--- config.mk ---
export PLATFORM = ihp-sg13g2
export DESIGN_NAME = hazard_ctrl
export DESIGN_NICKNAME = d
export VERILOG_FILES = /design/src/rtl/hazard_ctrl_pkg.sv /design/src/rtl/hazard_ctrl_md_timer.sv /design/src/rtl/hazard_ctrl.sv
export SDC_FILE = /design/constraint.sdc
export NUM_CORES = 1
export LEC_CHECK = 0
export BUFFER_PORTS_ARGS = -buffer_cell sg13g2_buf_2
export CAP_MARGIN = 20
export CORE_MARGIN = 24
export CORE_UTILIZATION = 51
export DETAILED_ROUTE_END_ITERATION = 12
export GPL_TIMING_DRIVEN = 0
export PLACE_DENSITY = 0.86
export SYNTH_ARGS = -nofsm -noshare
export SYNTH_HDL_FRONTEND = slang
export SYNTH_HIERARCHICAL = 1
export SYNTH_SLANG_ARGS = --single-unit
--- constraint.sdc ---
create_clock -name clk -period 1.55 [get_ports clk]
set_input_delay 0.2325 -clock clk [delete_from_list [all_inputs] [get_ports clk]]
set_output_delay 0.2325 -clock clk [all_outputs]
set_load 0.05 [all_outputs]
--- src/rtl/hazard_ctrl_pkg.sv ---
// Common pipeline definitions shared by the hazard controller and its timer.
package hazard_ctrl_pkg;

  localparam int unsigned REG_W = 5;
  localparam logic [REG_W-1:0] ZERO_REG = 5'd0;

  typedef enum logic {
    IDLE    = 1'b0,
    MD_BUSY = 1'b1
  } md_state_e;

endpackage : hazard_ctrl_pkg

--- src/rtl/hazard_ctrl_md_timer.sv ---
// Tracks the multi-cycle multiply/divide unit; md_busy is high while a result is pending.
module hazard_ctrl_md_timer
  import hazard_ctrl_pkg::*;
#(
  parameter int unsigned MD_CYCLES = 32
) (
  input  logic clk,
  input  logic rst_n,
  input  logic md_start_i,
  input  logic hold_i,
  output logic md_busy_o
);

  localparam int unsigned MD_CNT_W = (MD_CYCLES > 2) ? $clog2(MD_CYCLES) : 1;
  localparam logic [MD_CNT_W-1:0] CNT_LOAD = MD_CNT_W'(MD_CYCLES - 1);
  localparam logic [MD_CNT_W-1:0] CNT_ONE  = MD_CNT_W'(1);

  md_state_e           state_q, state_d;
  logic [MD_CNT_W-1:0] md_cnt_q, md_cnt_d;

  always_ff @(posedge clk or negedge rst_n) begin
    if (!rst_n) begin
      state_q  <= IDLE;
      md_cnt_q <= '0;
    end else begin
      state_q  <= state_d;
      md_cnt_q <= md_cnt_d;
    end
  end

  // A memory wait freezes the EX stage, so neither a start nor a countdown step is taken.
  always_comb begin
    state_d  = state_q;
    md_cnt_d = md_cnt_q;
    if (!hold_i) begin
      if (md_start_i) begin
        state_d  = MD_BUSY;
        md_cnt_d = CNT_LOAD;
      end else if (state_q == MD_BUSY) begin
        md_cnt_d = md_cnt_q - CNT_ONE;
        if (md_cnt_q == CNT_ONE) begin
          state_d = IDLE;
        end
      end
    end
  end

  assign md_busy_o = (state_q == MD_BUSY);

endmodule : hazard_ctrl_md_timer

--- src/rtl/hazard_ctrl.sv ---
// Pipeline hazard controller: stall/flush steering for the five-stage core plus a stall counter.
module hazard_ctrl
  import hazard_ctrl_pkg::*;
#(
  parameter int unsigned MD_CYCLES = 32,
  parameter int unsigned CNT_W     = 16
) (
  input  logic             clk,
  input  logic             rst_n,
  input  logic [REG_W-1:0] id_rs,
  input  logic [REG_W-1:0] id_rt,
  input  logic             id_uses_rt,
  input  logic             id_branch_taken,
  input  logic             id_md_read,
  input  logic             ex_memread,
  input  logic [REG_W-1:0] ex_rt,
  input  logic             ex_md_start,
  input  logic             dmem_wait,
  output logic             pc_en,
  output logic             ifid_en,
  output logic             ifid_flush,
  output logic             idex_en,
  output logic             idex_flush,
  output logic             exmem_en,
  output logic             md_busy,
  output logic [CNT_W-1:0] stall_cycles
);

  logic             load_use;
  logic             md_hazard;
  logic [CNT_W-1:0] stall_q, stall_d;

  hazard_ctrl_md_timer #(
    .MD_CYCLES (MD_CYCLES)
  ) u_md_timer (
    .clk        (clk),
    .rst_n      (rst_n),
    .md_start_i (ex_md_start),
    .hold_i     (dmem_wait),
    .md_busy_o  (md_busy)
  );

  assign load_use  = ex_memread && (ex_rt != ZERO_REG) &&
                     ((ex_rt == id_rs) || (id_uses_rt && (ex_rt == id_rt)));
  assign md_hazard = md_busy && id_md_read;

  // Priority: reset, memory wait, data hazard bubble, taken-branch squash, normal flow.
  always_comb begin
    pc_en      = 1'b1;
    ifid_en    = 1'b1;
    ifid_flush = 1'b0;
    idex_en    = 1'b1;
    idex_flush = 1'b0;
    exmem_en   = 1'b1;
    if (!rst_n) begin
      pc_en      = 1'b0;
      ifid_en    = 1'b0;
      idex_en    = 1'b0;
      exmem_en   = 1'b0;
      ifid_flush = 1'b1;
      idex_flush = 1'b1;
    end else if (dmem_wait) begin
      pc_en    = 1'b0;
      ifid_en  = 1'b0;
      idex_en  = 1'b0;
      exmem_en = 1'b0;
    end else if (load_use || md_hazard) begin
      pc_en      = 1'b0;
      ifid_en    = 1'b0;
      idex_flush = 1'b1;
    end else if (id_branch_taken) begin
      ifid_flush = 1'b1;
    end
  end

  always_comb begin
    stall_d = stall_q;
    if (!pc_en && (stall_q != {CNT_W{1'b1}})) begin
      stall_d = stall_q + CNT_W'(1);
    end
  end

  always_ff @(posedge clk or negedge rst_n) begin
    if (!rst_n) begin
      stall_q <= '0;
    end else begin
      stall_q <= stall_d;
    end
  end

  assign stall_cycles = stall_q;

endmodule : hazard_ctrl
==> reports/results.ini, run 1 <==
[cts]
path_clk_slew_ns = 0.07
cts_sinks = 22
cts_buffers = 5
cts_root_buffer = buf_2
cts_hold_buf = 0
clkLatencyLatePin_ns = 0.20
cts_tree = done
cts_htree_levels = 2
clock_path_buffers = 2

[setup_path]
cp_common_cell = o21ai_1
cp_slowest_cell = or4_1
worstPathArrival_ns = 1.22
crit_type = primary input to primary output
required_ns = 1.32
crit_chain = buf_2 -> or4_1 -> o21ai_1 -> o21ai_1 -> buf_4 -> buf_8 -> o21ai_1 -> buf_4
max_stage_delay_ns = 0.20
worstPathMaxFanout = 8
path_buf_inv = 4
cp-end-kind = primary output
critPathTopFamily = buffers and inverters
start_kind = primary input

[drt]
ant_nets = 0
vias_per_cell = 5.77
drc = 0
via_count = 1125
dr.pass1.iters = 4
first_iter_violations = 115
wl_um = 5140
routedWlPerCell_um = 26.3

[synthesis]
seq_area_frac_synth_pct = 47.3
syn_area_per_cell_um2 = 17.0
synth.most_common_cell = dfrbpq_1
ys_top_cells_by_count = dfrbpq_1 (22), xnor2_1 (13), xor2_1 (10), nand2_1 (9)
synth_area_mm2 = 0.00228
synth-seq-cells = 22
yosysUniqueCellTypes = 29
syn_nets = 157
yosysTopAreaCell = dfrbpq_1
synth_area_leaders = dfrbpq_1 (47%), xnor2_1 (8.3%), xor2_1 (6.4%)
synth_top_flop_cell = dfrbpq_1
synth_top_area_share_pct = 47.3
yosysWarningCount = 4
synthCells = 134

[placed_design]
dp_worst_setup_slack_ns = -0.173
io_buffers = 45
place_congestion = 0.593
dp.cells = 186
hpwlAfterDp_um = 4140

[die]
initial_utilization_pct = 53.1
tap_cells = 0
die-area_mm2 = 0.0132
coreArea_mm2 = 0.00429
row_count = 17
die_w_um = 115
die_h_um = 115
pin_count = 46

[grt]
grt_max_degree = 9
track_usage_pct = 5.56
grt_antenna_before_repair = 0
grt_pass1_wl_um = 7800
overflow = 0
grt_pass1_vias = 1182

[sta]
skew_ns = 0.00961
hold_viol = 0
slew_headroom_pct = 91.0
min_period_ns = 1.45
fin_crit_sh_pct = 93.6
setup_violations = 0
drv_fanout = 0
finalMaxSlewViolations = 0
rsz0062_at_grt = false
tightest_slew_ns = 0.226
post-route-worst-setup-slack_ns = 0.0993
fmax_mhz = 689

[cells_and_area]
drive_gt1_share_pct = 31.8
finalNetCount = 218
area_growth_pct = 25.8
nFillCells = 221
final_cells = 195
insertedDiodeCount = 0

[flow_run]
cap_violations = 0

[power]
power_leakage_nw = 104
finalPower_w = 0.00173
powerDensity_mw_per_mm2 = 603
ir_worst_vdd_v = 0.00263

[worst_hold_path]
hold_class = primary input to register

[outcome]
outcome = finished, final reports clean

flip-flops by register name, summed over array words and instances, names as in the netlist:
name                  count
stall_cycles             16
u_md_timer/md_busy_o      1
u_md_timer/md_cnt_q       5
final cells by class:
type                    count  area [um^2]  share of cell area [%]
multi-input cells         101         1130                    39.4
flip-flops and latches     22         1080                    37.6
repair buffers             54          526                    18.4
clock buffers               5         45.4                    1.58
plain buffers               4         38.1                    1.33
inverters                   7         38.1                    1.33
clock inverters             2         10.9                   0.380
worst register-to-register path, delay by kind of cell (launching register included):
kind | cells | stage delay (ns)
xor+xnor | 1 | 0.11
simple gates | 5 | 0.83
flops | 1 | 0.25
metrics by stage:
step           instance area [um^2]  util (%)  setup TNS, ns  hold WS, ns
2_1_floorplan                  2280         -              0        0.280
3_3_place_gp                   2690      62.7              0        0.278
3_5_place_dp                   2740      63.9         -0.515        0.283
4_1_cts                        2830      66.1              0        0.242
5_1_grt                        2860      66.8              0        0.241
6_report                       2860      66.8              0        0.249
layout by cell type (no fill, tap or decap), types with 5 or more instances in the layout:
master,count
buf_2,49
dfrbpq_1,22
xnor2_1,13
xor2_1,10
nand2_1,9
inv_1,9
buf_1,9
o21ai_1,8
nor2_1,8
and2_1,6
nand3_1,6
nand4_1,5
path summary, 6_finish.rpt:
kind	end	startpoint	slack, ns	cells past startpoint
min in group asynchronous	u_md_timer/md_cnt_q[1]$_DFFE_PN0P_	rst_n	0.32	2
max in group asynchronous	stall_cycles[13]$_DFFE_PN0P_	rst_n	1.03	2
min	u_md_timer/md_cnt_q[2]$_DFFE_PN0P_	dmem_wait	0.25	2
min reg2reg	stall_cycles[6]$_DFFE_PN0P_	stall_cycles[6]$_DFFE_PN0P_	0.30	1
max	ifid_flush	ex_rt[4]	0.1	8
max reg2reg	stall_cycles[10]$_DFFE_PN0P_	stall_cycles[1]$_DFFE_PN0P_	0.26	6
kinds of logic (layout without fill, tap and decap cells):
family	after synthesis	after routing	share of synthesized area, %
and+or+nand+nor	57	57	24.1
AOI/OAI and AO/OA	19	19	9.00
DFF	22	22	47.3
buffers and inverters	11	72	3.35
xor gates and xnor gates	23	23	14.7
muxes	2	2	1.59
power breakdown:
part / switching [W] / total [W] / internal (W)
Clock: 0.000120 / 0.000189 / 0.0000684
Sequential: 0.0000965 / 0.00105 / 0.000951
Combinational: 0.000309 / 0.000491 / 0.000182
Total: 0.000526 / 0.00173 / 0.00120
per-layer routing:
metal,track usage (%),wire length (um)
Metal2,14.5,2850
Metal3,8.44,2190
Metal4,0,97
Metal5,0,0
what timing repair did:
action                     in CTS  in global routing
setup buffers                   1                  2
pin swaps                       1                  2
setup endpoints to repair       3                  3
resized for setup               6                  4
Power figures use the tool's default switching activity.
==> inputs of run 2 (changes only) <==
- SYNTH_HIERARCHICAL: 1 -> not set
==> run 2 against run 1 <==
Against the previous run:
- sequential cell count did not move
- first-iteration DRC count down 46%
- sequential power down 6%
- area after synthesis decreased by 2.5%
- worst hold slack lost 0.0021 ns
- worst setup slack lost 0.023 ns
- routed wire length up 2.9%
- clock-buffer cell count is 1 higher
- synthesized cell count fell by 5.2%
- total power shrank 4.7%
- critical path type is now register to register
- largest power group unchanged
==> reports/results.ini, run 2 <==
[cts]
path_clk_slew_ns = 0.07  ; about the same
cts_buffers = 5  ; unchanged
cts_tree = done
clock_path_buffers = 2  ; unchanged
cts_root_buffer = buf_2
clkLatencyLatePin_ns = 0.20  ; about the same
cts_sinks = 22  ; unchanged
cts_htree_levels = 2  ; unchanged

[setup_path]
cp-end-kind = register
path_depth = 9  ; +1
required_ns = 1.62  ; +0.30 ns
reg2reg_depth = 9  ; +3
cp_common_cell = and4_1
start_kind = register
crit_chain = and4_1 -> and4_1 -> buf_8 -> and3_2 -> nand4_1 -> buf_4 -> buf_2 -> nand3_1 -> xnor2_1
critPathTopFamily = simple AND/OR/NAND/NOR gates
path_buf_inv = 3  ; -1
worstPathArrival_ns = 1.54  ; +0.32 ns
worstPathMaxFanout = 8  ; unchanged
crit_type = register to register
cp_slowest_cell = dfrbpq_2
max_stage_delay_ns = 0.22  ; +0.02 ns

[synthesis]
ys_top_cells_by_count = dfrbpq_1 (22), xnor2_1 (16), xor2_1 (10), nand2_1 (9), nand4_1 (8)
syn_nets = 150  ; -4.5%
yosysUniqueCellTypes = 26  ; -10%
synth_area_mm2 = 0.00222  ; -2.5%
synth_top_area_share_pct = 48.6  ; +1.2 points
yosysTopAreaCell = dfrbpq_1
synth_area_leaders = dfrbpq_1 (49%), xnor2_1 (10%), xor2_1 (6.5%)
synth_top_flop_cell = dfrbpq_1
syn_area_per_cell_um2 = 17.5  ; +2.8%
synthCells = 127  ; -5.2%
yosysWarningCount = 1  ; -3
seq_area_frac_synth_pct = 48.6  ; +1.2 points
synth.most_common_cell = dfrbpq_1
synth-seq-cells = 22  ; unchanged

[power]
finalPower_w = 0.00165  ; -4.7%
p_seq_share_pct = 60.0  ; -0.6 points
clock_power_share_pct = 12.1  ; +1.2 points
ir_worst_vdd_v = 0.00913  ; +250%
comb_power_share_pct = 27.9  ; -0.5 points
switching_share_pct = 29.2  ; -1.3 points
internal-power_w = 0.00117  ; -2.9%
power_leakage_nw = 88.9  ; -15%
powerDensity_mw_per_mm2 = 583  ; -3.2%
p_switching_w = 0.000480  ; -8.8%

[drt]
vias_per_cell = 5.85  ; +1.4%
wl_um = 5280  ; +2.9%
via_count = 1112  ; -1.2%
ant_nets = 0  ; unchanged
drc = 0  ; unchanged
dr.pass1.iters = 4  ; unchanged
routedWlPerCell_um = 27.8  ; +5.6%
first_iter_violations = 62  ; -46%

[grt]
grt_pass1_wl_um = 7800  ; about the same
overflow = 0  ; unchanged
track_usage_pct = 5.74  ; +0.18 points
grt_pass1_vias = 1130  ; -4.4%
grt_max_degree = 9  ; unchanged
grt_antenna_before_repair = 0  ; unchanged

[cells_and_area]
finalNetCount = 212  ; -2.8%
largest_register_ffs = 16  ; unchanged
layout_commonest_cell = buf_2
nFillCells = 195  ; -12%
multi_input_area_mm2 = 0.00104  ; -7.7%
seq_area_mm2 = 0.00109  ; +0.67%
area_growth_pct = 27.1
final_cell_mix = buf_2 (52), dfrbpq_1 (18), xnor2_1 (16)
drive_gt1_share_pct = 34.2  ; +2.4 points
fin_util_pct = 70.9  ; +4.1 points
insertedDiodeCount = 0  ; unchanged

[die]
coreArea_mm2 = 0.00398  ; -7.2%
tap_cells = 0  ; unchanged
pin_count = 46  ; unchanged
row_count = 16  ; -1
die-area_mm2 = 0.0130  ; -1.5%
initial_utilization_pct = 55.8  ; +2.7 points
die_w_um = 114  ; -0.75%
die_h_um = 114  ; -0.75%

[sta]
skew_ns = 0.0120  ; +0.00244 ns
drv_fanout = 0  ; unchanged
fin_crit_sh_pct = 95.1  ; +1.5 points
rsz0062_at_grt = false
post-route-worst-setup-slack_ns = 0.0762  ; -0.0231 ns
whs_ns = 0.247  ; -0.00214 ns
setup_violations = 0  ; unchanged
setup_tns_ns = 0  ; unchanged
tightest_slew_ns = 0.241  ; +0.0150 ns
fmax_mhz = 679  ; -1.6%
min_period_ns = 1.47  ; +0.0231 ns
finalMaxSlewViolations = 0  ; unchanged
slew_headroom_pct = 90.4  ; -0.60 points
hold_viol = 0  ; unchanged

[worst_hold_path]
hold_class = primary input to register
hold_depth = 3  ; +1

[placed_design]
place_congestion = 0.588  ; -0.83%
dp_worst_setup_slack_ns = -0.332  ; -0.160 ns
io_buffers = 45  ; unchanged
hpwlAfterDp_um = 4250  ; +2.7%

[outcome]
outcome = finished, final reports clean

[flow_run]
cap_violations = 0  ; unchanged

==> run 2: changes by cell type after synthesis, moves of 2 or more <==
cell	previous run	this run
xnor2_1	13	16
nor2_1	8	6
o21ai_1	8	5
nand2b_1	4	1
a221oi_1	3	0
nor2b_2	3	0
nand4_1	5	8
==> run 2: path summary, 6_finish.rpt <==
check / from / to / slack [ns]
worst min-delay path: ex_md_start / u_md_timer.md_cnt_q[2]$_DFFE_PN0P_ / 0.25
worst min register to register: stall_cycles[11]$_DFFE_PN0P_ / stall_cycles[11]$_DFFE_PN0P_ / 0.30
max in group asynchronous: rst_n / stall_cycles[7]$_DFFE_PN0P_ / 0.98
worst max register to register: stall_cycles[2]$_DFFE_PN0P_ / stall_cycles[5]$_DFFE_PN0P_ / 0.08
min in group asynchronous: rst_n / u_md_timer.md_cnt_q[2]$_DFFE_PN0P_ / 0.26
worst max-delay path: stall_cycles[2]$_DFFE_PN0P_ / stall_cycles[5]$_DFFE_PN0P_ / 0.08
==> run 2: layout make-up <==
class                   instances  area share (%)
flip-flops and latches         22            38.5
multi-input cells              92            36.9
repair buffers                 56            18.7
plain buffers                   5            2.25
clock buffers                   6            1.86
inverters                       7            1.41
clock inverters                 2           0.386
==> run 2: stage by stage <==
step                cell area, um^2  std cells
global placement               2640        172
detailed placement             2680        178
finish                         2820        190
global route                   2820        190
CTS                            2790        187
floorplan                      2230        127
==> run 2: worst register-to-register path: cells and delay by family (launching register included) <==
family / cells / stage delay [ns]
XOR/XNOR: 1 / 0.10
AND/OR/NAND/NOR: 5 / 0.71
buffers and inverters: 3 / 0.32
flip-flops: 1 / 0.22
==> run 2: what timing repair did <==
item	in CTS	in global routing
endpoints found under the setup margin	10	10
pin swaps	1	6
setup buffers	2	4
gates resized for setup	7	4
hold buffers	0	0
==> run 2: power groups by stage <==
stage | sequential, W | clock [W] | combinational (W)
detailed placement | 0.00101 | 0 | 0.000434
finish | 0.000988 | 0.000199 | 0.000459
global placement | 0.00100 | 0 | 0.000418
CTS | 0.000996 | 0.000203 | 0.000439
floorplan | 0.00114 | 0 | 0.000143
global route | 0.000996 | 0.000224 | 0.000487
==> run 2: cells by family after synthesis <==
group	count (synthesis)	share of synthesized area (%)
xor gates and xnor gates	26	17.0
DFF	22	48.6
and+or+nand+nor	52	22.1
AOI/OAI and AO/OA	12	5.56
buffers and inverters	13	5.15
muxes	2	1.64
==> run 2: routing by layer <==
| metal | wire [um] | GRT usage, % | up-vias |
|---|---|---|---|
| Metal5 | 12 | 0 | - |
| Metal4 | 204 | 0.445 | 2 |
| Metal3 | 2030 | 7.97 | 42 |
| Metal2 | 3030 | 15.5 | 497 |
| Metal1 | - | - | 571 |
==> inputs of run 3 (changes only) <==
- CELL_PAD_IN_SITES_DETAIL_PLACEMENT: not set -> 1
- CELL_PAD_IN_SITES_GLOBAL_PLACEMENT: not set -> 1
- CORE_UTILIZATION: 51 -> 40
- SETUP_SLACK_MARGIN: not set -> 0.1
==> run 3 against run 2 <==
Against the previous run:
- routed wire length grew 18%
- non-clock buffer count grew 20
- critical path depth grew 1
- total power grew 8.5%
- clock-buffer cell count is the same
- sequential share of layout area shrank 4.3 points
- utilization shrank 11 points
- register-to-register slack gained 0.03 ns
- clock power grew 30%
- worst hold slack gained 0.0054 ns
- global-route usage shrank 0.45 points
==> reports/results.ini, run 3 (synthesis results as in run 2) <==
[drt]
dr.pass1.iters = 4  ; unchanged
routedWlPerCell_um = 29.7  ; +6.8%
via_count = 1198  ; +7.7%
ant_nets = 0  ; unchanged
drc = 0  ; unchanged
wl_um = 6240  ; +18%
vias_per_cell = 5.70  ; -2.5%
first_iter_violations = 61  ; -1.6%

[grt]
grt_pass1_vias = 1209  ; +7.0%
track_usage_pct = 5.29  ; -0.45 points
overflow = 0  ; unchanged
grt_max_degree = 9  ; unchanged
grt_antenna_before_repair = 0  ; unchanged
grt_pass1_wl_um = 8830  ; +13%

[placed_design]
place_congestion = 0.597  ; +1.5%
io_buffers = 45  ; unchanged
hpwlAfterDp_um = 4480  ; +5.3%
dp_worst_setup_slack_ns = -0.282  ; +0.0508 ns
dp.cells = 179  ; +0.56%

[cts]
cts_root_buffer = buf_4
cts_tree = done
cts_htree_levels = 2  ; unchanged
cts_hold_buf = 0  ; unchanged
cts_sinks = 22  ; unchanged
cts_buffers = 5  ; unchanged
clkLatencyLatePin_ns = 0.19  ; about the same
path_clk_slew_ns = 0.05  ; -0.02 ns
clock_path_buffers = 2  ; unchanged

[sta]
skew_ns = 0.00971  ; -0.00233 ns
post-route-worst-setup-slack_ns = 0.108  ; +0.0320 ns
rsz0062_at_grt = true
tightest_slew_ns = 0.236  ; -0.00502 ns
hold_viol = 0  ; unchanged
fmax_mhz = 694  ; +2.2%
fin_crit_sh_pct = 93.0  ; -2.1 points
finalMaxSlewViolations = 0  ; unchanged
drv_fanout = 0  ; unchanged
whs_ns = 0.252  ; +0.00543 ns
slew_headroom_pct = 90.6  ; +0.20 points
setup_violations = 0  ; unchanged
min_period_ns = 1.44  ; -0.0320 ns

[cells_and_area]
final_cell_mix = buf_2 (41), buf_1 (28), dfrbpq_1 (18)
insertedDiodeCount = 0  ; unchanged
area_growth_pct = 43.3
fin_util_pct = 59.5  ; -11 points
final_cells = 210  ; +11%
layout_commonest_cell = buf_2
largest_register_ffs = 16  ; unchanged
drive_gt1_share_pct = 31.9  ; -2.3 points
finalNetCount = 232  ; +9.4%

[setup_path]
cp_slowest_cell = dfrbpq_2
required_ns = 1.61  ; about the same
cp-end-kind = register
max_stage_delay_ns = 0.20  ; -0.02 ns
start_kind = register
crit_chain = and4_1 -> and4_1 -> buf_8 -> and3_2 -> nand4_1 -> buf_1 -> buf_1 -> buf_2 -> nand4_1 -> xnor2_1
reg2reg_depth = 10  ; +1
worstPathArrival_ns = 1.50  ; -0.04 ns
crit_type = register to register
worstPathMaxFanout = 3  ; -5

[power]
switching_share_pct = 28.7  ; -0.46 points
finalPower_w = 0.00179  ; +8.5%
power_leakage_nw = 137  ; +54%
p_switching_w = 0.000512  ; +6.8%
clock_power_share_pct = 14.4  ; +2.3 points
powerDensity_mw_per_mm2 = 561  ; -3.8%
comb_power_share_pct = 30.3  ; +2.4 points
p_seq_share_pct = 55.3  ; -4.7 points
ir_worst_vdd_v = 0.00248  ; -73%
internal-power_w = 0.00127  ; +9.2%

[die]
tap_cells = 0  ; unchanged
coreArea_mm2 = 0.00534  ; +34%
die_w_um = 122  ; +7.5%
initial_utilization_pct = 41.5  ; -14 points
die-area_mm2 = 0.0150  ; +16%
pin_count = 46  ; unchanged
die_h_um = 122  ; +7.5%
row_count = 19  ; +3

[worst_hold_path]
hold_depth = 2  ; -1
hold_class = primary input to register

[flow_run]
cap_violations = 0  ; unchanged

[outcome]
outcome = finished, final reports clean

run 3: cell count changes in the layout (fill, tap and decap cells not counted), sizes merged:
cell / delta
buf: +20
run 3: power by group through the flow:
| stage | combinational, W | sequential (W) | clock, W |
|---|---|---|---|
| final | 0.000541 | 0.000987 | 0.000258 |
| after global routing | 0.000581 | 0.000997 | 0.000280 |
| after CTS | 0.000468 | 0.000999 | 0.000260 |
| after detailed placement | 0.000434 | 0.00101 | 0 |
| after global placement | 0.000418 | 0.00100 | 0 |
| after floorplan | 0.000143 | 0.00114 | 0 |
run 3: layer usage:
layer	share of wire, %	vias up	wire length [um]	GRT usage, %
Metal2	56	546	3470	14.0
Metal4	3.8	0	234	0
Metal5	0	-	0	0
Metal3	41	33	2530	7.89
Metal1	-	619	-	-
run 3: critical path: cells and delay by family (launching register included):
| family | cells | cell delay [ns] |
|---|---|---|
| XOR/XNOR | 1 | 0.09 |
| buffers and inverters | 4 | 0.33 |
| flip-flops | 1 | 0.20 |
| AND/OR/NAND/NOR | 5 | 0.68 |
run 3: metrics by stage:
stage | TNS [ns] | instance area, um^2
floorplan | 0 | 2230
global placement | -0.0139 | 2640
detailed placement | -1.35 | 2690
CTS | 0 | 2970
global route | 0 | 3180
finish | 0 | 3180
run 3: timing repair:
item                                    in CTS  in global routing
endpoints found under the setup margin      13                 16
gates resized for setup                     16                  9
setup buffers                                8                 16
pin swaps                                   10                  7
run 3: final timing paths:
check,startpoint,to,slack (ns)
max reg2reg,stall_cycles[1]$_DFFE_PN0P_,stall_cycles[8]$_DFFE_PN0P_,0.11
min,ex_md_start,u_md_timer.md_busy_o$_DFFE_PN0N_,0.25
max in group asynchronous,rst_n,stall_cycles[2]$_DFFE_PN0P_,1.01
min in group asynchronous,rst_n,stall_cycles[13]$_DFFE_PN0P_,0.32
max,stall_cycles[1]$_DFFE_PN0P_,stall_cycles[8]$_DFFE_PN0P_,0.11
min reg2reg,stall_cycles[10]$_DFFE_PN0P_,stall_cycles[10]$_DFFE_PN0P_,0.30
run 3: layout make-up:
class / count / area, um^2
clock buffers: 6 / 79.8
clock inverters: 2 / 10.9
flip-flops and latches: 22 / 1090
plain buffers: 6 / 102
repair buffers: 75 / 811
inverters: 7 / 50.8
fillers: 363 / 2160
multi-input cells: 92 / 1040
